$ cat src/rtl/neuron_accum_if.sv
`default_nettype none
// ============================================================================
//  Module   : neuron_accum_if
//  Purpose  : Bundles the start/bias request, the synapse beat stream and the
//             result handshake of one neuron accumulator.
//  Ports    : (interface signals)
//             start, bias              - evaluation request and signed bias
//             in_valid/in_ready        - beat handshake
//             in_x, in_w               - binary input and signed weight
//             sum_valid/sum_ready      - result handshake
//             sum_out, sat, busy       - signed result, clamp flag, activity
//  Modports : master - producer side (drives requests and beats)
//             slave  - accumulator side
//  Revision : 1.0 - initial release
// ============================================================================
interface neuron_accum_if #(
    parameter int W_WIDTH   = 6,
    parameter int ACC_WIDTH = 10
) ();
    logic                 start;
    logic [ACC_WIDTH-1:0] bias;
    logic                 in_valid;
    logic                 in_ready;
    logic                 in_x;
    logic [W_WIDTH-1:0]   in_w;
    logic                 sum_valid;
    logic                 sum_ready;
    logic [ACC_WIDTH-1:0] sum_out;
    logic                 sat;
    logic                 busy;

    modport master (
        output start, bias, in_valid, in_x, in_w, sum_ready,
        input  in_ready, sum_valid, sum_out, sat, busy
    );

    modport slave (
        input  start, bias, in_valid, in_x, in_w, sum_ready,
        output in_ready, sum_valid, sum_out, sat, busy
    );
endinterface
`default_nettype wire

$ cat src/rtl/neuron_accum.sv
`default_nettype none
// ============================================================================
//  Module   : neuron_accum
//  Purpose  : Sequential saturating pre-activation accumulator for a single
//             fixed-point neuron. Sums the weights of active inputs onto a
//             bias, one beat per cycle, and holds the result until taken.
//  Ports    : clk  - rising-edge clock
//             rst  - synchronous active-high reset
//             bus  - neuron_accum_if.slave (request, beats, result)
//  Revision : 1.0 - initial release
// ============================================================================
module neuron_accum #(
    parameter int N_INPUTS  = 8,
    parameter int W_WIDTH   = 6,
    parameter int ACC_WIDTH = 10
) (
    input  logic               clk,
    input  logic               rst,
    neuron_accum_if.slave      bus
);
    localparam int CNT_W = $clog2(N_INPUTS) + 1;
    localparam logic [CNT_W-1:0]     CNT_LAST = CNT_W'(N_INPUTS - 1);
    localparam logic [ACC_WIDTH-1:0] ACC_MAX  = {1'b0, {(ACC_WIDTH-1){1'b1}}};
    localparam logic [ACC_WIDTH-1:0] ACC_MIN  = {1'b1, {(ACC_WIDTH-1){1'b0}}};

    typedef enum logic [1:0] {
        ST_IDLE  = 2'd0,
        ST_ACCUM = 2'd1,
        ST_HOLD  = 2'd2
    } state_t;

    state_t               state_q;
    logic [ACC_WIDTH-1:0] acc_q;
    logic [ACC_WIDTH-1:0] acc_d;
    logic [CNT_W-1:0]     cnt_q;
    logic                 sat_q;
    logic [ACC_WIDTH:0]   sum_wide;
    logic                 clamp;

    // One guard bit above the accumulator: overflow shows up as the guard bit
    // disagreeing with the accumulator sign bit, and the guard bit then gives
    // the true sign of the unclamped sum.
    always_comb begin
        sum_wide = {acc_q[ACC_WIDTH-1], acc_q}
                 + {{(ACC_WIDTH+1-W_WIDTH){bus.in_w[W_WIDTH-1]}}, bus.in_w};
        clamp    = sum_wide[ACC_WIDTH] != sum_wide[ACC_WIDTH-1];
        acc_d    = sum_wide[ACC_WIDTH-1:0];
        if (clamp) begin
            acc_d = sum_wide[ACC_WIDTH] ? ACC_MIN : ACC_MAX;
        end
    end

    always_ff @(posedge clk) begin
        if (rst) begin
            state_q <= ST_IDLE;
            acc_q   <= '0;
            cnt_q   <= '0;
            sat_q   <= 1'b0;
        end else begin
            case (state_q)
                ST_IDLE: begin
                    if (bus.start) begin
                        acc_q   <= bus.bias;
                        cnt_q   <= '0;
                        sat_q   <= 1'b0;
                        state_q <= ST_ACCUM;
                    end
                end
                ST_ACCUM: begin
                    // in_ready is high for the whole state, so in_valid alone
                    // qualifies a beat here.
                    if (bus.in_valid) begin
                        if (bus.in_x) begin
                            acc_q <= acc_d;
                            if (clamp) begin
                                sat_q <= 1'b1;
                            end
                        end
                        cnt_q <= cnt_q + 1'b1;
                        if (cnt_q == CNT_LAST) begin
                            state_q <= ST_HOLD;
                        end
                    end
                end
                ST_HOLD: begin
                    if (bus.sum_ready) begin
                        state_q <= ST_IDLE;
                    end
                end
                default: begin
                    state_q <= ST_IDLE;
                end
            endcase
        end
    end

    // Handshake outputs are pure decodes of the state register.
    assign bus.in_ready  = (state_q == ST_ACCUM);
    assign bus.sum_valid = (state_q == ST_HOLD);
    assign bus.busy      = (state_q != ST_IDLE);
    assign bus.sum_out   = acc_q;
    assign bus.sat       = sat_q;
endmodule
`default_nettype wire

$ cat src/flat_wrapper.sv
// flat-port wrapper written by rule: the top's interface ports become plain ports
module neuron_accum_flat 
#(
    parameter int N_INPUTS  = 8,
    parameter int W_WIDTH   = 6,
    parameter int ACC_WIDTH = 10
)
  (clk, rst, bus_start, bus_bias, bus_in_valid, bus_in_x, bus_in_w, bus_sum_ready, bus_in_ready, bus_sum_valid, bus_sum_out, bus_sat, bus_busy);
  neuron_accum_if #(.W_WIDTH(W_WIDTH), .ACC_WIDTH(ACC_WIDTH)) bus_i ();
  input  logic clk;
  input  logic rst;
  input wire logic [$bits(bus_i.start)-1:0] bus_start;
  input wire logic [$bits(bus_i.bias)-1:0] bus_bias;
  input wire logic [$bits(bus_i.in_valid)-1:0] bus_in_valid;
  input wire logic [$bits(bus_i.in_x)-1:0] bus_in_x;
  input wire logic [$bits(bus_i.in_w)-1:0] bus_in_w;
  input wire logic [$bits(bus_i.sum_ready)-1:0] bus_sum_ready;
  output wire logic [$bits(bus_i.in_ready)-1:0] bus_in_ready;
  output wire logic [$bits(bus_i.sum_valid)-1:0] bus_sum_valid;
  output wire logic [$bits(bus_i.sum_out)-1:0] bus_sum_out;
  output wire logic [$bits(bus_i.sat)-1:0] bus_sat;
  output wire logic [$bits(bus_i.busy)-1:0] bus_busy;
  assign bus_i.start = bus_start;
  assign bus_i.bias = bus_bias;
  assign bus_i.in_valid = bus_in_valid;
  assign bus_i.in_x = bus_in_x;
  assign bus_i.in_w = bus_in_w;
  assign bus_i.sum_ready = bus_sum_ready;
  assign bus_in_ready = bus_i.in_ready;
  assign bus_sum_valid = bus_i.sum_valid;
  assign bus_sum_out = bus_i.sum_out;
  assign bus_sat = bus_i.sat;
  assign bus_busy = bus_i.busy;
  neuron_accum #(.N_INPUTS(N_INPUTS), .W_WIDTH(W_WIDTH), .ACC_WIDTH(ACC_WIDTH)) u_core (.clk(clk), .rst(rst), .bus(bus_i));
endmodule
$ cat config.mk
export PLATFORM = ihp-sg13g2
export DESIGN_NAME = neuron_accum_flat
export DESIGN_NICKNAME = d
export VERILOG_FILES = /design/src/rtl/neuron_accum_if.sv /design/src/rtl/neuron_accum.sv /design/src/flat_wrapper.sv
export SDC_FILE = /design/constraint.sdc
export NUM_CORES = 1
export LEC_CHECK = 0
export ABC_AREA = 1
export BUFFER_PORTS_ARGS = -buffer_cell sg13g2_buf_2
export CAP_MARGIN = 10
export CORE_MARGIN = 18
export CORE_UTILIZATION = 50
export CTS_CLUSTER_DIAMETER = 150
export DETAILED_ROUTE_END_ITERATION = 8
export GPL_TIMING_DRIVEN = 0
export HOLD_SLACK_MARGIN = 0.05
export PLACE_DENSITY = 0.83
export SLEW_MARGIN = 20
export SYNTH_ARGS = -nofsm -noshare
export SYNTH_HDL_FRONTEND = slang
export SYNTH_SLANG_ARGS = --single-unit
$ cat constraint.sdc
create_clock -name clk -period 2.5 [get_ports clk]
set_input_delay 0.5 -clock clk [delete_from_list [all_inputs] [get_ports clk]]
set_output_delay 0.5 -clock clk [all_outputs]
set_load 0.1 [all_outputs]
==> results.toml, run 1 <==
[min_path]
hold_class = "reg2reg"

[route]
viasPerCell = 5.01
wl_per_cell_um = 18.3
vias = 1237
wl_um = 4530
drt-pass1-iter-count = 4
drt_iter0_markers = 46
drc = 0
antenna_left = 0

[floorplanning]
tapCellCount = 0
core-area_um2 = 4380
dieArea_um2 = 10900
num_rows = 17
fp.dieW_um = 105
start_util_pct = 53.6
chipHeight_um = 105
io_pins = 36

[synth]
synth_seq_cells = 17
yosys-top-cells-area = "dfrbpq_1 (35%), nand2_1 (16%), xor2_1 (6.8%)"
yosysMostFrequentCell = "nand2_1"
yosysTopAreaCellShare_pct = 35.4
seq_area_frac_synth_pct = 35.4
netlist_instances = 181
synthFlopType = "dfrbpq_1"
avgSynthCellArea_um2 = 13.0
yosys-top-cells-count = "nand2_1 (51), dfrbpq_1 (17), inv_1 (15)"
ys_types = 25
yosysWarningCount = 1
netlist_area_um2 = 2350
yosys.area.top_type = "dfrbpq_1"

[power]
report.power.total_mw = 0.739
leakagePower_nw = 101
worst_ir_drop_vdd_uv = 2150
pwr_density_cell_nw_per_um2 = 255

[clock_tree]
cts_buffers = 5
cts_tree = "done"
postCtsHoldBufs = 0
cts_setup_buffers = 0
htree_levels = 2
clock-sinks = 17
clk_latency_ns = 0.19
cts_buffer_depth = 2
root_buffer = "buf_2"
ctsResizeCount = 0
clk_pin_slew_ns = 0.06

[global_routing]
grt_pass1_wl_um = 7650
grt_usage_pct = 6.35
antenna_found_initial = 0
grt-ovfl-total = 0
grt_start_max_net_pins = 9
grt_pass1_vias = 1349

[placed_design]
dp_hpwl_um = 3730
dp_cells = 239
place_congestion = 0.508
port_buffers = 35

[cells_and_area]
drive_gt1_share_pct = 27.9
fin_nets = 268
area_growth_pct = 23.2
nFillCells = 262
final-instance-count-excl-fill = 247
antenna_cells = 0

[sta]
rsz0062_at_grt = "no"
maxSlewHeadroom_pct = 89.7
clock-skew-final_ns = 0.00555
finalSetupViolations = 0
report.final.slew_viol_count = 0
drv_fanout = 0
fmax_mhz = 533
worst_slew_pin_slew_ns = 0.257
hold_violations = 0
period_share_pct = 75.1
fin_tns_setup_ns = 0
min_period_ns = 1.88

[flow_run]
maxCapViolCount = 0

[run_status]
status = "completed"

[critical_path]
arrival_ns = 1.95
cp-end-kind = "register"
crit_required_ns = 2.57
startpoint_type = "primary input"
crit_type = "in2reg"
cp_max_fo = 8
==> registers in the layout (all words and copies together) (netlist names) <==
register	count
u_core.state_q	2
u_core.cnt_q	4
u_core.bus.sat	1
u_core.bus.sum_out	10
==> where the power goes <==
group	internal [mW]	switching [mW]
clock network	0.0433	0.0653
registers	0.390	0.0123
logic	0.0755	0.152
==> worst max-delay path, cell delays in order <==
cell      delay [ns]
buf_2           0.07
nand2_2         0.06
o21ai_1         0.16
nand2_1         0.09
nand2_2         0.06
nand2_2         0.05
nand3_1         0.08
nand4_1         0.12
nand2_2         0.06
nand3_1         0.09
nand3_1         0.08
buf_8           0.08
buf_1           0.16
nand2_1         0.09
nand2_1         0.06
nand2b_2        0.06
a21oi_2         0.06
==> through the flow <==
| step | instance area, um2 | util, % | hold WS, ns | setup WS [ns] |
|---|---|---|---|---|
| floorplan | 2470 | - | 0.264 | 0.798 |
| global placement | 2780 | 63.5 | 0.277 | 0.661 |
| detailed placement | 2830 | 64.7 | 0.282 | 0.454 |
| CTS | 2900 | 66.1 | 0.297 | 0.632 |
| global route | 2900 | 66.1 | 0.327 | 0.465 |
| finish | 2900 | 66.1 | 0.293 | 0.623 |
==> area by class of cell <==
type	count	area, um2	area share, %
plain buffers	4	47.2	1.63
clock buffers	5	45.4	1.57
clock inverters	3	16.3	0.564
inverters	18	107	3.70
multi-input cells	141	1360	46.8
flip-flops and latches	17	833	28.8
tie cells	17	123	4.26
repair buffers	42	368	12.7
==> kinds of logic (layout without fill, tap and decap cells) <==
group                  after synthesis  count (layout)  share of synthesized area, %
AO/OA/AOI/OAI                       36              36                          16.4
XOR/XNOR                            13              13                          8.03
buffers and inverters               22              72                          6.56
flip-flops                          17              17                          35.4
other                                1              17                         0.309
AND/OR/NAND/NOR                     92              92                          33.3
==> final timing paths <==
| path | start | endpoint | slack [ns] | cells past startpoint |
|---|---|---|---|---|
| worst min-delay path | u_core.bus.sat$_SDFFE_PP0P_ | u_core.bus.sat$_SDFFE_PP0P_ | 0.29 | 2 |
| worst min register to register | u_core.bus.sat$_SDFFE_PP0P_ | u_core.bus.sat$_SDFFE_PP0P_ | 0.29 | 2 |
| worst max register to register | u_core.bus.sum_out[0]$_SDFFE_PP0P_ | u_core.bus.sum_out[7]$_SDFFE_PP0P_ | 0.74 | 16 |
| worst max-delay path | bus_in_w[0] | u_core.bus.sum_out[7]$_SDFFE_PP0P_ | 0.62 | 17 |
==> per-layer routing <==
metal | global-route usage [%] | up-vias | routed length, um
Metal1 | - | 700 | -
Metal2 | 17.1 | 517 | 2680
Metal3 | 9.28 | 20 | 1780
Metal4 | 0 | 0 | 71
Metal5 | 0 | - | 0
==> layout by cell type, fill, tap and decap left out <==
cell type,n
inv_1,18
a21o_1,1
nor2b_1,5
nand2_1,51
buf_1,9
buf_2,41
buf_8,1
a21oi_1,11
nor2_1,9
xor2_1,11
tiehi,17
nand2_2,5
nand4_1,1
nand2b_1,1
a21oi_2,10
dfrbpq_1,17
xnor2_1,2
inv_2,2
o21ai_1,14
nor3_1,3
nor2_2,1
inv_4,1
nand2b_2,8
nand3_1,7
and2_1,1
Power figures use the tool's default switching activity.
==> run 2, diff against run 1 <==
--- a/config.mk
+++ b/config.mk
@@ -5,7 +5,7 @@
 export SDC_FILE = /design/constraint.sdc
 export NUM_CORES = 1
 export LEC_CHECK = 0
-export ABC_AREA = 1
+export ABC_AREA = 0
 export BUFFER_PORTS_ARGS = -buffer_cell sg13g2_buf_2
 export CAP_MARGIN = 10
 export CORE_MARGIN = 18
@@ -14,7 +14,7 @@
 export DETAILED_ROUTE_END_ITERATION = 8
 export GPL_TIMING_DRIVEN = 0
 export HOLD_SLACK_MARGIN = 0.05
-export PLACE_DENSITY = 0.83
+export PLACE_DENSITY = 0.82
 export SLEW_MARGIN = 20
 export SYNTH_ARGS = -nofsm -noshare
 export SYNTH_HDL_FRONTEND = slang
==> constraint.sdc (replaced) <==
create_clock -name clk -period 1.81 [get_ports clk]
set_input_delay 0.362 -clock clk [delete_from_list [all_inputs] [get_ports clk]]
set_output_delay 0.362 -clock clk [all_outputs]
set_load 0.1 [all_outputs]
==> run 2 against run 1 <==
Against the previous run:
- utilization down 2.5 points
- clock power grew 96%
- global-route usage rose by 1.1 points
- clock skew is 0.0011 ns higher
- critical path depth is 13 lower
- synthesized cell count up 17%
- clock-buffer cell count is the same
- critical endpoint is now bus_in_ready
- via count up 41%
- final area grew 15%
- die area up 9.6%
- synthesized area rose by 15%
- register-to-register slack got worse by 0.55 ns
==> results.toml, run 2 <==
[sta]
hold_slack_ns = 0.317
drv_fanout = 0
worst_slew_pin_slew_ns = 0.306
clock-skew-final_ns = 0.00666
rsz0062_at_grt = "no"
maxSlewHeadroom_pct = 87.8
min_period_ns = 1.65
hold_violations = 0
period_share_pct = 91.3
fin_tns_setup_ns = 0
report.final.slew_viol_count = 0
finalSetupViolations = 0
fmax_mhz = 605

[power]
pwr-share-clk_pct = 18.1
swShare_pct = 33.9
power_frac_comb_pct = 33.5
intPower_mw = 0.780
worst_ir_drop_vdd_uv = 4060
pwr_density_cell_nw_per_um2 = 354
leakagePower_nw = 129
power_switching_mw = 0.400
seqPwrFrac_pct = 48.4

[synth]
synthFlopType = "dfrbpq_1"
synth_seq_cells = 17
ys_types = 27
yosysTopAreaCellShare_pct = 30.9
yosys-top-cells-count = "o21ai_1 (23), a21oi_1 (22), nor2_1 (18)"
yosys.area.top_type = "dfrbpq_1"
netlist_instances = 212
yosysMostFrequentCell = "o21ai_1"
avgSynthCellArea_um2 = 12.7
yosysWarningCount = 1
yosys-top-cells-area = "dfrbpq_1 (31%), o21ai_1 (7.7%), a21oi_1 (7.4%)"
seq_area_frac_synth_pct = 30.9
netlist_area_um2 = 2700

[flow_run]
maxCapViolCount = 0

[route]
drt-pass1-iter-count = 4
drt_iter0_markers = 176
wl_per_cell_um = 22.3
wl_um = 6350
viasPerCell = 6.10
vias = 1738
antenna_left = 0
drc = 0

[critical_path]
crit_required_ns = 1.45
arrival_ns = 1.29
critical_path.max_stage_delay_ns = 0.28
r2r-start = "u_core.bus.sum_out[5]$_SDFFE_PP0P_"
worst_path_most_repeated_cell = "buf_1"
crit_type = "reg2out"
cp_max_fo = 8
cp_top_family = "buffers and inverters"
startpoint_type = "register"
path_buf_inv = 3
cp_cell_sequence = "nor2b_2, buf_1, buf_1, buf_2"
slowest_stage = "buf_2"
cp-end-kind = "output port"
crit_start = "u_core.state_q[0]$_SDFFE_PP0P_"

[floorplanning]
fp.dieW_um = 109
chipHeight_um = 109
num_rows = 19
dieArea_um2 = 12000
start_util_pct = 51.5
core-area_um2 = 5240
tapCellCount = 0
io_pins = 36

[cells_and_area]
final_cell_mix = "buf_2 (36), o21ai_1 (23), buf_1 (22), a21oi_1 (22)"
fin_nets = 306
multi_input_area_um2 = 1770
drive_gt1_share_pct = 15.8
antenna_cells = 0
nFillCells = 308
layout_commonest_cell = "buf_2"
seq_area_um2 = 833
final-instance-count-excl-fill = 285
largest_register_ffs = 10
final_area_um2 = 3330
area_growth_pct = 23.6
fin_util_pct = 63.6

[global_routing]
grt_pass1_vias = 1648
antenna_found_initial = 0
grt_pass1_wl_um = 9990
grt_start_max_net_pins = 9
grt_usage_pct = 7.40
grt-ovfl-total = 0

[clock_tree]
clk_pin_slew_ns = 0.05
clk_latency_ns = 0.19
root_buffer = "buf_4"
cts_buffers = 5
htree_levels = 2
cts_tree = "done"
clock-sinks = 17
cts_buffer_depth = 2

[min_path]
hold_class = "reg2reg"
min-delay-start = "u_core.bus.sat$_SDFFE_PP0P_"

[placed_design]
dp_hpwl_um = 4770
place_congestion = 0.478
dp_cells = 271
port_buffers = 34
placed_area_um2 = 3190

[run_status]
status = "completed"
run 2: cell types whose count changed in the layout (fill, tap and decap cells not counted), moves of 9 or more:
| cell | previous run | this run |
|---|---|---|
| a21oi_1 | 11 | 22 |
| a21oi_2 | 10 | 0 |
| buf_1 | 9 | 22 |
| inv_1 | 18 | 9 |
| nand2_1 | 51 | 16 |
| o21ai_1 | 14 | 23 |
run 2: repair_timing:
| action | in CTS | in global routing |
|---|---|---|
| hold buffers | 0 | 0 |
| setup endpoints to repair | 0 | 6 |
| setup buffers | 0 | 6 |
| gates resized for setup | 0 | 3 |
run 2: cells by family after synthesis:
kind of cell | share of synthesized area (%)
compound gates | 24.5
other cells | 0.269
flops | 30.9
xor+xnor | 6.46
buf+inv | 3.63
simple gates | 33.6
mux | 0.673
run 2: layer usage:
layer | GRT usage, % | vias to the layer above | wire [um] | share of wire, %
Metal1 | - | 900 | - | -
Metal2 | 21.1 | 761 | 3610 | 57
Metal3 | 9.86 | 77 | 2330 | 37
Metal4 | 0.201 | 0 | 411 | 6.5
Metal5 | 0 | - | 0 | 0
run 2: worst paths after layout:
kind         slack [ns]  cells past startpoint                           to
max reg2reg        0.19                     10  u_core.bus.sat$_SDFFE_PP0P_
max                0.16                      4                 bus_in_ready
min reg2reg        0.32                      2  u_core.bus.sat$_SDFFE_PP0P_
min                0.32                      2  u_core.bus.sat$_SDFFE_PP0P_
run 2: power by group through the flow:
stage / Sequential, mW / Combinational, mW / Clock [mW]
after global placement: 0.574 / 0.365 / 0
after floorplan: 0.666 / 0.191 / 0
after detailed placement: 0.576 / 0.377 / 0
final: 0.571 / 0.396 / 0.214
after global routing: 0.573 / 0.427 / 0.235
after CTS: 0.570 / 0.380 / 0.216
run 2: tightest hold or removal path, delay by kind of cell, from the launching register on:
kind / cells / cell delay [ns]
flops: 1 / 0.18
compound gates: 1 / 0.06
buf+inv: 1 / 0.03
run 2: through the flow:
step                      setup WS, ns  power, mW
after floorplan                 0.0513      0.858
after global placement         -0.0768      0.939
after detailed placement        -0.118      0.953
after CTS                       0.0574       1.17
after global routing           0.00623       1.24
final                            0.157       1.18
run 2: cell type report:
cell class,count,share of cell area (%)
buffer,9,1.96
clock buffer,5,2.18
clock inverter,3,0.490
inverter,6,0.979
multi-input combinational,179,53.1
sequential,17,25.0
tie,17,3.70
timing repair buffer,49,12.6
==> run 3, diff against run 2 <==
==> constraint.sdc (replaced) <==
create_clock -name clk -period 1.7 [get_ports clk]
set_input_delay 0.34 -clock clk [delete_from_list [all_inputs] [get_ports clk]]
set_output_delay 0.34 -clock clk [all_outputs]
set_load 0.1 [all_outputs]
==> run 3 against run 2 <==
Against the previous run:
- final cell count fell by 0.70%
- register-to-register slack got worse by 0.03 ns
- total power rose by 5.4%
- critical path depth rose by 5
- routed wire length fell by 1.8%
- sequential share of layout area rose by 0.068 points
- first-iteration DRC count fell by 11%
- clock power barely moved
- non-clock buffer count fell by 2
- largest cell class unchanged
- largest power group unchanged
==> results.toml, run 3 (synthesized netlist as in run 2, its figures left out) <==
[critical_path]
crit_required_ns = 1.74
cp-end-kind = "register"
startpoint_type = "register"
crit_type = "reg2reg"
arrival_ns = 1.59
cp_max_fo = 8
reg2reg_slack_ns = 0.16

[floorplanning]
start_util_pct = 51.5
num_rows = 19
fp.dieW_um = 109
io_pins = 36
dieArea_um2 = 12000
core-area_um2 = 5240
tapCellCount = 0
chipHeight_um = 109

[clock_tree]
clock-sinks = 17
root_buffer = "buf_4"
cts_buffer_depth = 2
clk_pin_slew_ns = 0.04
postCtsHoldBufs = 0
cts_tree = "done"
cts_buffers = 5
clk_latency_ns = 0.19
htree_levels = 2

[cells_and_area]
final_cell_mix = "buf_2 (39), o21ai_1 (23), a21oi_1 (22), nor2_1 (17), tiehi (17)"
largest_register_ffs = 10
fin_nets = 304
antenna_cells = 0
seq_area_um2 = 836
layout_commonest_cell = "buf_2"
area_growth_pct = 23.8
nFillCells = 319
final_area_um2 = 3340
multi_input_area_um2 = 1770
drive_gt1_share_pct = 18.4

[route]
drt_iter0_markers = 156
drc = 0
antenna_left = 0
wl_metal2_um = 3480
metal4_length_um = 419
wl_per_cell_um = 22.0
top_layer = "Metal4"
vias = 1718
wl_um = 6240
drt-pass1-iter-count = 4
wl_metal3_um = 2340
viasPerCell = 6.07

[power]
leakagePower_nw = 127
pwr_density_cell_nw_per_um2 = 372
worst_ir_drop_vdd_uv = 3620

[sta]
finalSetupViolations = 0
period_share_pct = 90.8
setup_ws_ns = 0.156
clock-skew-final_ns = 0.00115
rsz0062_at_grt = "no"
fmax_mhz = 648
maxSlewHeadroom_pct = 87.3
worst_slew_pin_slew_ns = 0.318
min_period_ns = 1.54
drv_fanout = 0
hold_violations = 0
hold_slack_ns = 0.301
report.final.slew_viol_count = 0

[global_routing]
grt_pass1_wl_um = 10300
antenna_found_initial = 0
grt-ovfl-total = 0
grt_pass1_vias = 1720
grt_usage_pct = 7.50
grt_start_max_net_pins = 9

[flow_run]
maxCapViolCount = 0

[placed_design]
place_congestion = 0.475
placed_area_um2 = 3190
dp_hpwl_um = 4890
port_buffers = 34
place_worst_setup_slack_ns = -0.184

[min_path]
hold_class = "reg2reg"

[run_status]
status = "completed"
## run 3: layout make-up
class / instances / share of cell area (%)
Sequential cell: 17 / 25.0
Multi-Input combinational cell: 179 / 53.1
Tie cell: 17 / 3.69
Timing Repair Buffer: 47 / 12.5
Clock inverter: 3 / 0.489
Buffer: 9 / 1.96
Inverter: 6 / 0.978
Clock buffer: 5 / 2.17
## run 3: worst max-delay path, cell delays in order (launching register included)
cell      delay (ns)
dfrbpq_1        0.18
buf_1           0.08
buf_1           0.14
a21o_1          0.16
a22oi_1         0.23
nand3_1         0.14
a21oi_1         0.15
or2_1           0.12
o21ai_1         0.07
a221oi_1        0.15
## run 3: where the power goes
group | internal [mW] | switching (mW) | total [mW]
sequential | 0.585 | 0.0243 | 0.609
combinational | 0.135 | 0.285 | 0.420
clock | 0.113 | 0.102 | 0.215
total | 0.832 | 0.411 | 1.24
## run 3: metrics by stage
step / power [mW] / utilization [%] / std cells / setup TNS [ns]
finish: 1.24 / 63.7 / 283 / 0
global route: 1.31 / 63.7 / 283 / 0
CTS: 1.24 / 62.7 / 279 / 0
global placement: 1.00 / 59.7 / 262 / -0.323
floorplan: 0.914 / - / 228 / 0
detailed placement: 1.02 / 60.9 / 271 / -0.668
## run 3: what timing repair did
| item | 4_1_cts | 5_1_grt |
|---|---|---|
| setup buffers | 0 | 4 |
| endpoints found under the hold margin | 0 | 0 |
| gates resized for setup | 1 | 8 |
| pin swaps | 0 | 3 |
| setup endpoints to repair | 1 | 11 |
## run 3: metal layers
metal | up-vias | GRT usage [%]
Metal5 | - | 0
Metal4 | 0 | 0
Metal3 | 68 | 10.1
Metal2 | 752 | 21.5
Metal1 | 898 | -
## run 3: worst paths after layout
kind	startpoint	to	cells past startpoint
min	u_core.cnt_q[0]$_SDFFE_PP0P_	u_core.cnt_q[0]$_SDFFE_PP0P_	2
min reg2reg	u_core.cnt_q[0]$_SDFFE_PP0P_	u_core.cnt_q[0]$_SDFFE_PP0P_	2
max	u_core.bus.sum_out[6]$_SDFFE_PP0P_	u_core.bus.sat$_SDFFE_PP0P_	9
max reg2reg	u_core.bus.sum_out[6]$_SDFFE_PP0P_	u_core.bus.sat$_SDFFE_PP0P_	9
